### config.mk
export PLATFORM = asap7
export DESIGN_NAME = atom_rvcore_lsu
export DESIGN_NICKNAME = d
export VERILOG_FILES = /design/src/rtl/atom_rvcore_lsu_pkg.sv /design/src/rtl/atom_rvcore_lsu_align.sv /design/src/rtl/atom_rvcore_lsu.sv
export SDC_FILE = /design/constraint.sdc
export NUM_CORES = 1
export LEC_CHECK = 0
export ABC_AREA = 1
export CORE_ASPECT_RATIO = 1.25
export CORE_MARGIN = 1
export CORE_UTILIZATION = 40
export CORNER = TC
export CTS_BUF_LIST = BUFx8_ASAP7_75t_R BUFx16f_ASAP7_75t_R
export CTS_CLUSTER_DIAMETER = 20
export DETAILED_ROUTE_END_ITERATION = 8
export DONT_BUFFER_PORTS = 1
export MAX_ROUTING_LAYER = M5
export SLEW_MARGIN = 5
export SYNTH_ARGS = -nofsm -noshare
export SYNTH_HDL_FRONTEND = slang
export SYNTH_SLANG_ARGS = --single-unit
### constraint.sdc
# times in ps, capacitances in fF
create_clock -name clk_i -period 290 [get_ports clk_i]
set_input_delay 43.5 -clock clk_i [delete_from_list [all_inputs] [get_ports clk_i]]
set_output_delay 43.5 -clock clk_i [all_outputs]
set_load 3 [all_outputs]
### src/rtl/atom_rvcore_lsu_pkg.sv
// Shared types and lane constants for the atom rvcore load/store unit.
// Word size is fixed at 32 bits, i.e. four byte lanes.
package atom_rvcore_lsu_pkg;

    localparam int LANES = 4;

    typedef enum logic [2:0] {
        SIZE_B  = 3'b000,
        SIZE_H  = 3'b001,
        SIZE_W  = 3'b010,
        SIZE_BU = 3'b100,
        SIZE_HU = 3'b101
    } size_e;

    typedef enum logic {
        ST_IDLE  = 1'b0,
        ST_MERGE = 1'b1
    } state_e;

    localparam logic [LANES-1:0] LANE_MASK_B = 4'b0001;
    localparam logic [LANES-1:0] LANE_MASK_H = 4'b0011;
    localparam logic [LANES-1:0] LANE_MASK_W = 4'b1111;

    // Byte lanes touched by an access of the given size at the given byte offset.
    function automatic logic [LANES-1:0] lane_mask(input size_e size, input logic [1:0] off);
        logic [LANES-1:0] m;
        case (size)
            SIZE_B, SIZE_BU: m = LANE_MASK_B << off;
            SIZE_H, SIZE_HU: m = LANE_MASK_H << off;
            default:         m = LANE_MASK_W;
        endcase
        return m;
    endfunction

endpackage

### src/rtl/atom_rvcore_lsu_align.sv
// Combinational lane logic: load extraction/extension, sub-word store merge
// and the legality check for one memory operation.
module atom_rvcore_lsu_align
    import atom_rvcore_lsu_pkg::*;
#(
    parameter int DATAWIDTH = 32
) (
    input  logic                 is_store,
    input  logic [2:0]           funct3,
    input  logic [1:0]           byte_off,
    input  logic [DATAWIDTH-1:0] rdata,
    input  logic [DATAWIDTH-1:0] wdata,
    output logic                 legal,
    output logic [DATAWIDTH-1:0] load_data,
    output logic [DATAWIDTH-1:0] merge_data
);

    size_e                size;
    logic [DATAWIDTH-1:0] shifted;
    logic [DATAWIDTH-1:0] wrep;
    logic [LANES-1:0]     mask;

    assign size = size_e'(funct3);

    always_comb begin
        legal = 1'b0;
        case (size)
            SIZE_B:  legal = 1'b1;
            SIZE_BU: legal = !is_store;
            SIZE_H:  legal = !byte_off[0];
            SIZE_HU: legal = !byte_off[0] && !is_store;
            SIZE_W:  legal = (byte_off == 2'b00);
            default: legal = 1'b0;
        endcase
    end

    // Bring the addressed lane down to bit 0, then extend.
    assign shifted = rdata >> {byte_off, 3'b000};

    always_comb begin
        load_data = shifted;
        case (size)
            SIZE_B:  load_data = {{24{shifted[7]}}, shifted[7:0]};
            SIZE_BU: load_data = {24'h0, shifted[7:0]};
            SIZE_H:  load_data = {{16{shifted[15]}}, shifted[15:0]};
            SIZE_HU: load_data = {16'h0, shifted[15:0]};
            default: load_data = shifted;
        endcase
    end

    // Replicate store data across lanes so the mask alone picks the target bytes.
    always_comb begin
        wrep = wdata;
        case (size)
            SIZE_B:  wrep = {4{wdata[7:0]}};
            SIZE_H:  wrep = {2{wdata[15:0]}};
            default: wrep = wdata;
        endcase
    end

    assign mask = lane_mask(size, byte_off);

    for (genvar k = 0; k < LANES; k++) begin : g_lane
        assign merge_data[8*k +: 8] = mask[k] ? wrep[8*k +: 8] : rdata[8*k +: 8];
    end

endmodule

### src/rtl/atom_rvcore_lsu.sv
// Load/store unit in front of the DCCM word port. Sub-word stores run as a
// two-cycle read-modify-write; loads and faults are registered toward writeback.
module atom_rvcore_lsu
    import atom_rvcore_lsu_pkg::*;
#(
    parameter int DATAWIDTH        = 32,
    parameter int REG_ADRESS_WIDTH = 5
) (
    input  logic                        clk_i,
    input  logic                        rst_ni,
    input  logic                        valid_i,
    output logic                        ready_o,
    input  logic                        is_store_i,
    input  logic [2:0]                  funct3_i,
    input  logic [DATAWIDTH-1:0]        addr_i,
    input  logic [DATAWIDTH-1:0]        wdata_i,
    input  logic [REG_ADRESS_WIDTH-1:0] rd_i,
    output logic [DATAWIDTH-1:0]        dccm_addr_o,
    output logic                        dccm_rd_en_o,
    output logic                        dccm_wr_en_o,
    output logic [DATAWIDTH-1:0]        dccm_wdata_o,
    input  logic [DATAWIDTH-1:0]        dccm_rdata_i,
    output logic                        wb_we_o,
    output logic [REG_ADRESS_WIDTH-1:0] wb_rd_o,
    output logic [DATAWIDTH-1:0]        wb_data_o,
    output logic                        fault_o,
    output logic [DATAWIDTH-1:0]        fault_addr_o
);

    state_e               state;
    logic [DATAWIDTH-1:0] merge_addr;
    logic [DATAWIDTH-1:0] merge_data;
    logic                 accept;
    logic                 legal;
    logic                 is_word;
    logic [DATAWIDTH-1:0] word_addr;
    logic [DATAWIDTH-1:0] load_data;
    logic [DATAWIDTH-1:0] merged_word;

    assign ready_o   = (state == ST_IDLE);
    assign accept    = valid_i && ready_o;
    assign is_word   = (size_e'(funct3_i) == SIZE_W);
    assign word_addr = {addr_i[DATAWIDTH-1:2], 2'b00};

    atom_rvcore_lsu_align #(
        .DATAWIDTH (DATAWIDTH)
    ) u_align (
        .is_store   (is_store_i),
        .funct3     (funct3_i),
        .byte_off   (addr_i[1:0]),
        .rdata      (dccm_rdata_i),
        .wdata      (wdata_i),
        .legal      (legal),
        .load_data  (load_data),
        .merge_data (merged_word)
    );

    // IDLE drives the port straight from the request; MERGE replays the held write.
    always_comb begin
        dccm_addr_o  = word_addr;
        dccm_wdata_o = wdata_i;
        dccm_rd_en_o = 1'b0;
        dccm_wr_en_o = 1'b0;
        if (state == ST_MERGE) begin
            dccm_addr_o  = merge_addr;
            dccm_wdata_o = merge_data;
            dccm_wr_en_o = 1'b1;
        end else if (accept && legal) begin
            if (is_store_i && is_word) dccm_wr_en_o = 1'b1;
            else                       dccm_rd_en_o = 1'b1;
        end
        if (!rst_ni) begin
            dccm_rd_en_o = 1'b0;
            dccm_wr_en_o = 1'b0;
        end
    end

    always_ff @(posedge clk_i or negedge rst_ni) begin
        if (!rst_ni) begin
            state        <= ST_IDLE;
            merge_addr   <= '0;
            merge_data   <= '0;
            wb_we_o      <= 1'b0;
            wb_rd_o      <= '0;
            wb_data_o    <= '0;
            fault_o      <= 1'b0;
            fault_addr_o <= '0;
        end else begin
            wb_we_o <= 1'b0;
            fault_o <= 1'b0;
            case (state)
                ST_IDLE: begin
                    if (accept) begin
                        if (!legal) begin
                            fault_o      <= 1'b1;
                            fault_addr_o <= addr_i;
                        end else if (!is_store_i) begin
                            wb_we_o   <= 1'b1;
                            wb_rd_o   <= rd_i;
                            wb_data_o <= load_data;
                        end else if (!is_word) begin
                            merge_addr <= word_addr;
                            merge_data <= merged_word;
                            state      <= ST_MERGE;
                        end
                    end
                end
                ST_MERGE: state <= ST_IDLE;
                default:  state <= ST_IDLE;
            endcase
        end
    end

endmodule

==> flow_summary.ini, run 1 <==
[clock_network]
cts_buffer_depth = 2
tritoncts = built
numCtsBuffers = 17
clkTransAtPathRegs_ps = 15
cts_htree_levels = 4
root_buffer = BUFx8
clock_latency_ps = 78
cts.sinks = 134

[yosys]
yosysWarnings = 1
yosys-top-cells-count = 165 x OAI21x1, 157 x INVx1, 134 x DFFASRHQNx1
yosysUniqueCellTypes = 25
syn_avg_cell_area_um2 = 0.130
yosysTopAreaCellShare_pct = 37.1
synth_xor_xnor_area_share_pct = 0
ys_async_sr_fraction_pct = 100
yosysMostFrequentCell = OAI21x1
netlist_area_um2 = 137
synth_area_leaders = DFFASRHQNx1 37%, OAI21x1 14%, NOR2x1 7.4%
synth-seq-cells = 134
synthAdderAreaFrac_pct = 0
synthSimpleGateAreaFrac_pct = 24.5
synth_ff_type = DFFASRHQNx1
synth_compound_area_share_pct = 28.2
ys_seq_area_share_pct = 37.1
synth_comb_area_leader = compound AO/OA/AOI/OAI gates
synth.largest_area_cell = DFFASRHQNx1
syn_inst = 1054

[timing]
hold_slack_ps = 1.85
hold_viol = 0
worstMarginPinSlew_ps = 134
setup_viol = 64
rsz0062_at_grt = yes
relSlewSlack_pct = 58.2
fmax_mhz = 3260
setup_slack_ps = -17.0
fin_skew_ps = 5.26
finalCriticalPeriod_ps = 307
finalCritPeriodShare_pct = 106
slew_violations = 0

[die]
row_count = 76
dieHeight_um = 22.7
ios = 246
coreArea_um2 = 339
die_x_um = 18.6
start_util_pct = 40.4
die_area_um2 = 421

[worst_setup_path]
path_max_fanout = 4
crit_chain = BUFx3 > AND2x4 > INVx2 > AOI21x1 > BUFx6f > NAND2x2 > AOI21x1
slowest_stage = DFFASRHQNx1
slowest_delay_ps = 60
cp_common_cell = AOI21x1
required_ps = 247
path_class = flop to primary output
endpoint_kind = primary output
critPathLaunchType = flop
crit_arrival_ps = 263

[layout]
regArea_um2 = 50.8
multi_input_area_um2 = 72.9
fillers = 1815
diodes = 0
final_cell_area_um2 = 172
fin_nets = 1497
area_growth_pct = 25.1
drive_gt1_share_pct = 26.2
final_cells = 1554

[min_path]
hold_class = input pin to flop

[drt]
drt_first_pass_iters = 4
dr_total_vias = 10700
drt_iter0_drc = 197
wl_m2_um = 1370
wire_per_inst_um = 2.54
route.detailed.drc = 0
dr_wl_m3_um = 1960
dr_wl_m4_um = 459
avgViaCountPerCell = 6.90
ant_nets = 0
drt_wl_total_um = 3940

[power_and_ir_drop]
p_per_area_nw_per_um2 = 11900
p_leak_nw = 122
peakVddDrop_mv = 6.17

[grt]
grt_use_total_pct = 14.9
grt.overflow.total = 0
grt_pass1_wl_um = 5830
grt_max_degree = 135
grt_pass1_vias = 9831

[placement]
gp_congestion = 0.622
portBuffers = 0
dp.cells = 1301
place_area_um2 = 145
hpwl_um = 2630

[run]
cap_viol_max_count = 0

[run_status]
violations = setup timing
outcome = finished with violations
## cells in the final DEF (no fill, tap or decap), types with 53 or more instances in the layout
cell | netlist | final
NAND3x1 | 53 | 53
NOR2x1 | 116 | 114
OAI21x1 | 165 | 165
BUFx2 | 48 | 203
AOI21x1 | 87 | 87
INVx1 | 157 | 155
AO21x1 | 87 | 70
NAND2x1 | 82 | 80
TIEHIx1 | 1 | 134
DFFASRHQNx1 | 134 | 134
## worst paths after layout
| path | slack [ps] | from | end | cells past startpoint |
|---|---|---|---|---|
| min reg2reg | 56 | wb_data_o[5]$_DFFE_PN0P_ | wb_data_o[5]$_DFFE_PN0P_ | 1 |
| max | -17 | state$_DFF_PN0_ | dccm_wr_en_o | 7 |
| max reg2reg | 9 | state$_DFF_PN0_ | merge_data[5]$_DFFE_PN0P_ | 9 |
| min | 2 | dccm_rdata_i[9] | merge_data[9]$_DFFE_PN0P_ | 5 |
| min in group asynchronous | 2 | rst_ni | fault_addr_o[8]$_DFFE_PN0P_ | 3 |
| max in group asynchronous | 180 | rst_ni | merge_addr[29]$_DFFE_PN0P_ | 4 |
## registers in the layout (all words and copies together), names as in the netlist
| register | cells |
|---|---|
| fault_addr_o | 32 |
| merge_data | 32 |
| wb_data_o | 32 |
| merge_addr | 30 |
| wb_rd_o | 5 |
| fault_o | 1 |
| state | 1 |
| wb_we_o | 1 |
## final cells by class
cell class                 instances  area share, %
sequential                       134           29.6
inverter                         161           4.19
tap                              152           2.58
tie                              136           3.47
multi-input combinational        678           42.5
clock inverter                    15          0.875
timing repair buffer             261           13.7
clock buffer                      17           3.09
## critical path: cells and delay by family (launching register included)
| family | cells | cell delay [ps] |
|---|---|---|
| AO/OA/AOI/OAI | 2 | 31 |
| buffers and inverters | 3 | 59 |
| AND/OR/NAND/NOR | 2 | 33 |
| flip-flops | 1 | 60 |
## per-layer routing
metal | vias up | track usage [%] | part of all wire, %
M1 | 3914 | - | -
M2 | 5958 | 24.7 | 35
M3 | 707 | 23.7 | 50
M4 | 137 | 4.47 | 12
M5 | 0 | 2.95 | 3.9
M6 | 0 | - | 0
M7 | - | - | 0
## where the power goes
| part | switching [W] | internal, W |
|---|---|---|
| combinational | 0.000396 | 0.000228 |
| sequential | 0.0000817 | 0.000634 |
| clock | 0.000286 | 0.000413 |
## per-stage QoR
stage / power (W) / utilization, % / setup TNS [ps] / worst slack (ps)
after floorplan: 0.00120 / - / -65.3 / -6.52
after global placement: 0.00124 / 42.8 / 0 / 29.3
after detailed placement: 0.00125 / 42.8 / 0 / 27.8
after CTS: 0.00204 / 50.2 / -877 / -20.4
after global routing: 0.00210 / 50.6 / -1449 / -30.0
final: 0.00204 / 50.6 / -799 / -17.0
## logic make-up after synthesis
| logic type | after synthesis |
|---|---|
| compound gates | 355 |
| buf+inv | 240 |
| flops | 134 |
| other cells | 2 |
| simple gates | 323 |
## repair_timing
item | in CTS | in global routing
setup buffers | 7 | 1
endpoints found under the hold margin | 247 | 43
gates cloned | 8 | 1
hold buffers | 202 | 2
pin swaps | 8 | 2
endpoints found under the setup margin | 64 | 107
Note: power is estimated with default switching activity, not from simulation.
==> inputs of run 2 (changes only) <==
BUFFER_PORTS_ARGS = -buffer_cell BUFx4_ASAP7_75t_R   (was default)
CAP_MARGIN = 5   (was default)
CORE_UTILIZATION = 45   (was 40)
DONT_BUFFER_PORTS = default   (was 1)
PLACE_DENSITY = 0.72   (was default)
==> flow_summary.ini, run 2 (synthesis gave the netlist of run 1 again) <==
[placement]
dp.cells = 1538
place_area_um2 = 171
gp_congestion = 0.652
portBuffers = 243
hpwl_um = 2730

[drt]
drt_iter0_drc = 153
dr_wl_m3_um = 1880
drt_first_pass_iters = 3
dr_wl_m4_um = 371
drt_wl_total_um = 3720
wl_m2_um = 1360
avgViaCountPerCell = 6.80
dr_total_vias = 11000
ant_nets = 0
route.detailed.drc = 0
wire_per_inst_um = 2.30

[clock_network]
cts_htree_levels = 4
cts_buffer_depth = 2
cts.sinks = 134
numCtsBuffers = 17
clock_latency_ps = 77
clkTransAtPathRegs_ps = 12
tritoncts = built
root_buffer = BUFx8

[layout]
area_growth_pct = 34.6
final_common_cell = BUFx4
final_cell_mix = 224 x BUFx4, 165 x OAI21x1, 155 x INVx1, 134 x DFFASRHQNx1, 134 x TIEHIx1
fillers = 1610
diodes = 0
drive_gt1_share_pct = 29.7
final_cell_area_um2 = 185
fin_nets = 1573
final_core_util_pct = 61.9
final_cells = 1619
largestRegisters = fault_addr_o (32), merge_data (32), wb_data_o (32)

[worst_setup_path]
slowest_delay_ps = 68
required_ps = 247
crit_chain = BUFx6f > BUFx10 > NOR2x1 > AO21x1 > BUFx4
critPathLaunchType = flop
slowest_stage = DFFASRHQNx1
path_max_fanout = 15
path_class = flop to primary output
endpoint_kind = primary output
crit_arrival_ps = 281

[die]
start_util_pct = 46.0
coreArea_um2 = 298
dieHeight_um = 21.5
ios = 246
die_area_um2 = 379
row_count = 71
die_x_um = 17.6

[min_path]
hold_class = input pin to flop

[timing]
relSlewSlack_pct = 42.5
setup_viol = 65
slew_violations = 0
finalCritPeriodShare_pct = 112
rsz0062_at_grt = yes
hold_viol = 0
hold_slack_ps = 11.1
worstMarginPinSlew_ps = 184
finalCriticalPeriod_ps = 324
fin_skew_ps = 5.14
setup_slack_ps = -34.1
fmax_mhz = 3090

[power_and_ir_drop]
p_leak_nw = 141
power_w = 0.00217
peakVddDrop_mv = 5.85
p_per_area_nw_per_um2 = 11800

[run]
cap_viol_max_count = 0

[grt]
grt_max_degree = 55
grt_pass1_wl_um = 5690
grt_use_total_pct = 15.7
grt.overflow.total = 0
grt_pass1_vias = 10300

[run_status]
violations = setup timing
outcome = finished with violations
run 2: changes by cell type in the layout (fill, tap and decap cells not counted), sizes merged:
cell	change
BUF	+78
CKINVDC	-1
INV	-2
run 2: path summary, 6_finish.rpt:
check / from / slack (ps) / depth (start not counted) / end
worst max-delay path: state$_DFF_PN0_ / -34 / 5 / dccm_addr_o[2]
worst max register to register: state$_DFF_PN0_ / 6 / 9 / wb_data_o[31]$_DFFE_PN0P_
worst min register to register: wb_data_o[5]$_DFFE_PN0P_ / 56 / 1 / wb_data_o[5]$_DFFE_PN0P_
worst min-delay path: addr_i[24] / 11 / 4 / fault_addr_o[24]$_DFFE_PN0P_
max in group asynchronous: rst_ni / 190 / 3 / fault_o$_DFF_PN0_
min in group asynchronous: rst_ni / 16 / 3 / merge_data[19]$_DFFE_PN0P_
run 2: what timing repair did:
| item | 4_1_cts | 5_1_grt |
|---|---|---|
| gates resized for setup | 25 | 38 |
| hold endpoints to repair | 80 | 0 |
| setup buffers | 5 | 1 |
| setup endpoints to repair | 65 | 67 |
| hold buffers | 37 | 0 |
| pin swaps | 1 | 3 |
| cloned | 5 | 2 |
run 2: per-stage QoR:
step           setup TNS (ps)  worst slack, ps
6_report                -1846            -34.1
5_1_grt                 -2416            -42.1
4_1_cts                 -2066            -35.7
3_5_place_dp                0             16.5
3_3_place_gp                0             19.2
2_1_floorplan           -65.3            -6.52
run 2: report_power, final:
| part | switching (W) | total [W] | internal [W] |
|---|---|---|---|
| clock | 0.000266 | 0.000694 | 0.000428 |
| combinational | 0.000426 | 0.000757 | 0.000332 |
| sequential | 0.0000881 | 0.000723 | 0.000635 |
| total | 0.000780 | 0.00217 | 0.00139 |
run 2: worst max-delay path, delay by kind of cell (launching register included):
| kind | cells | cell delay [ps] |
|---|---|---|
| AO/OA/AOI/OAI | 1 | 26 |
| buffers and inverters | 3 | 94 |
| flip-flops | 1 | 68 |
| AND/OR/NAND/NOR | 1 | 13 |
run 2: metal layers:
metal	track usage (%)	vias up	part of all wire, %
M6	-	0	0
M4	2.83	121	10
M2	28.4	6068	36
M1	-	4065	-
M5	2.78	0	2.9
M3	24.9	763	51
M7	-	-	0
run 2: layout make-up:
type                            count  area, um2  area share (%)
Multi-Input combinational cell    678       73.4            39.8
Inverter                          161       7.17            3.89
Tap cell                          142       4.14            2.24
Timing Repair Buffer              337       36.5            19.8
Sequential cell                   134       50.8            27.5
Tie cell                          136       5.95            3.22
Clock inverter                     12      0.962           0.521
Clock buffer                       19       5.66            3.06
==> inputs of run 3 (changes only) <==
REMOVE_ABC_BUFFERS = 1   (was default)
==> flow_summary.ini, run 3 (synthesis gave the netlist of run 1 again) <==
[clock_network]
cts.sinks = 134
cts_buffer_depth = 2
root_buffer = BUFx8
cts_htree_levels = 4
clkTransAtPathRegs_ps = 12
numCtsBuffers = 17
clock_latency_ps = 77
tritoncts = built

[power_and_ir_drop]
clockPowerShare_pct = 32.6
p_leak_nw = 138
swShare_pct = 34.7
power_frac_comb_pct = 34.4
p_sw_w = 0.000754
p_per_area_nw_per_um2 = 11800
p_int_w = 0.00142
peakVddDrop_mv = 6.70
seqPwrFrac_pct = 33.0

[timing]
finalCritPeriodShare_pct = 110
fin_skew_ps = 4.66
finalSetupTns_ps = -1381
hold_viol = 0
worstMarginPinSlew_ps = 147
rsz0062_at_grt = yes
slew_violations = 0
setup_viol = 64
setup_slack_ps = -28.7
relSlewSlack_pct = 54.1
finalCriticalPeriod_ps = 319
fmax_mhz = 3140

[worst_setup_path]
crit_arrival_ps = 275
path_max_fanout = 22
path_class = flop to primary output
critPathLaunchType = flop
required_ps = 247
endpoint_kind = primary output

[placement]
portBuffers = 243
post-place-ws_ps = 14.7
dp.cells = 1547
gp_congestion = 0.629
hpwl_um = 2660

[layout]
final_cell_mix = 240 x BUFx4, 165 x OAI21x1, 156 x INVx1, 134 x DFFASRHQNx1, 134 x TIEHIx1
multi_input_area_um2 = 72.5
final_core_util_pct = 61.5
fin_nets = 1579
largestRegisters = fault_addr_o (32), merge_data (32), wb_data_o (32)
regArea_um2 = 50.8
final_cells = 1625
final_common_cell = BUFx4
fillers = 1590
drive_gt1_share_pct = 28.9
diodes = 0
area_growth_pct = 33.8

[drt]
drt_first_pass_iters = 4
ant_nets = 0
wire_per_inst_um = 2.18
drt_wl_total_um = 3550
avgViaCountPerCell = 6.64
drt_iter0_drc = 198
dr_total_vias = 10800
route.detailed.drc = 0

[grt]
grt_pass1_vias = 10100
grt_max_degree = 118
grt.overflow.total = 0
grt_use_total_pct = 15.0
grt_pass1_wl_um = 5450

[die]
row_count = 71
ios = 246
die_x_um = 17.6
dieHeight_um = 21.5
die_area_um2 = 379
start_util_pct = 46.0
coreArea_um2 = 298

[run_status]
violations = setup timing
outcome = finished with violations

[run]
cap_viol_max_count = 0

[min_path]
hold_class = input pin to flop
-- run 3: changes by cell type in the layout (fill, tap and decap cells not counted), moves of 4 or more --
cell and delta:
NOR2x1 +15, INVx5 -4, BUFx6f -6, BUFx4 +16, BUFx8 +4, NOR2x2 -15
-- run 3: timing repair --
| action | 4_1_cts | 5_1_grt |
|---|---|---|
| pin swaps | 0 | 3 |
| gates resized for setup | 16 | 10 |
| hold buffers | 37 | 0 |
| endpoints found under the setup margin | 62 | 64 |
| endpoints found under the hold margin | 80 | 0 |
| gates cloned | 2 | 0 |
| setup buffers | 4 | 4 |
-- run 3: worst paths after layout --
kind	start	endpoint	slack, ps	cells after the start
setup / recovery	state$_DFF_PN0_	dccm_wdata_o[0]	-29	5
hold / removal	addr_i[5]	fault_addr_o[5]$_DFFE_PN0P_	11	4
setup reg to reg	state$_DFF_PN0_	wb_data_o[20]$_DFFE_PN0P_	6	9
hold reg to reg	wb_data_o[7]$_DFFE_PN0P_	wb_data_o[7]$_DFFE_PN0P_	56	1
max in group asynchronous	rst_ni	merge_data[23]$_DFFE_PN0P_	169	4
min in group asynchronous	rst_ni	merge_addr[20]$_DFFE_PN0P_	15	3
-- run 3: through the flow --
step           hold WS [ps]  total power [W]  cell area, um2
2_1_floorplan          22.3          0.00119             136
3_3_place_gp           53.0          0.00145             172
3_5_place_dp           52.6          0.00146             172
4_1_cts                8.30          0.00218             182
5_1_grt                8.62          0.00224             183
6_report               11.2          0.00217             183
-- run 3: power by group through the flow --
stage	Clock, W	Sequential, W	Combinational, W
5_1_grt	0.000732	0.000724	0.000786
3_5_place_dp	0	0.000725	0.000734
2_1_floorplan	0	0.000719	0.000468
4_1_cts	0.000715	0.000717	0.000750
6_report	0.000709	0.000717	0.000748
3_3_place_gp	0	0.000723	0.000729
-- run 3: worst max-delay path, stage by stage (launching register included) --
cell         delay, ps
DFFASRHQNx1         61
BUFx6f              28
BUFx16f             28
NOR2x1              15
AO21x1              25
BUFx4               29
-- run 3: area by class of cell --
cell class              count  area share, %
flip-flops and latches    134           27.7
multi-input cells         678           39.5
tie cells                 136           3.24
clock inverters             9          0.334
well taps                 142           2.26
clock buffers              22           3.37
inverters                 161           3.91
repair buffers            343           19.7
-- run 3: layer usage --
metal  track usage (%)  vias up  wire length [um]
M3                24.4      651              1830
M7                   -        -                 0
M1                   -     4076                 -
M6                   -        0                 0
M2                24.9     5920              1220
M4                3.03      148               338
M5                3.84        0               151
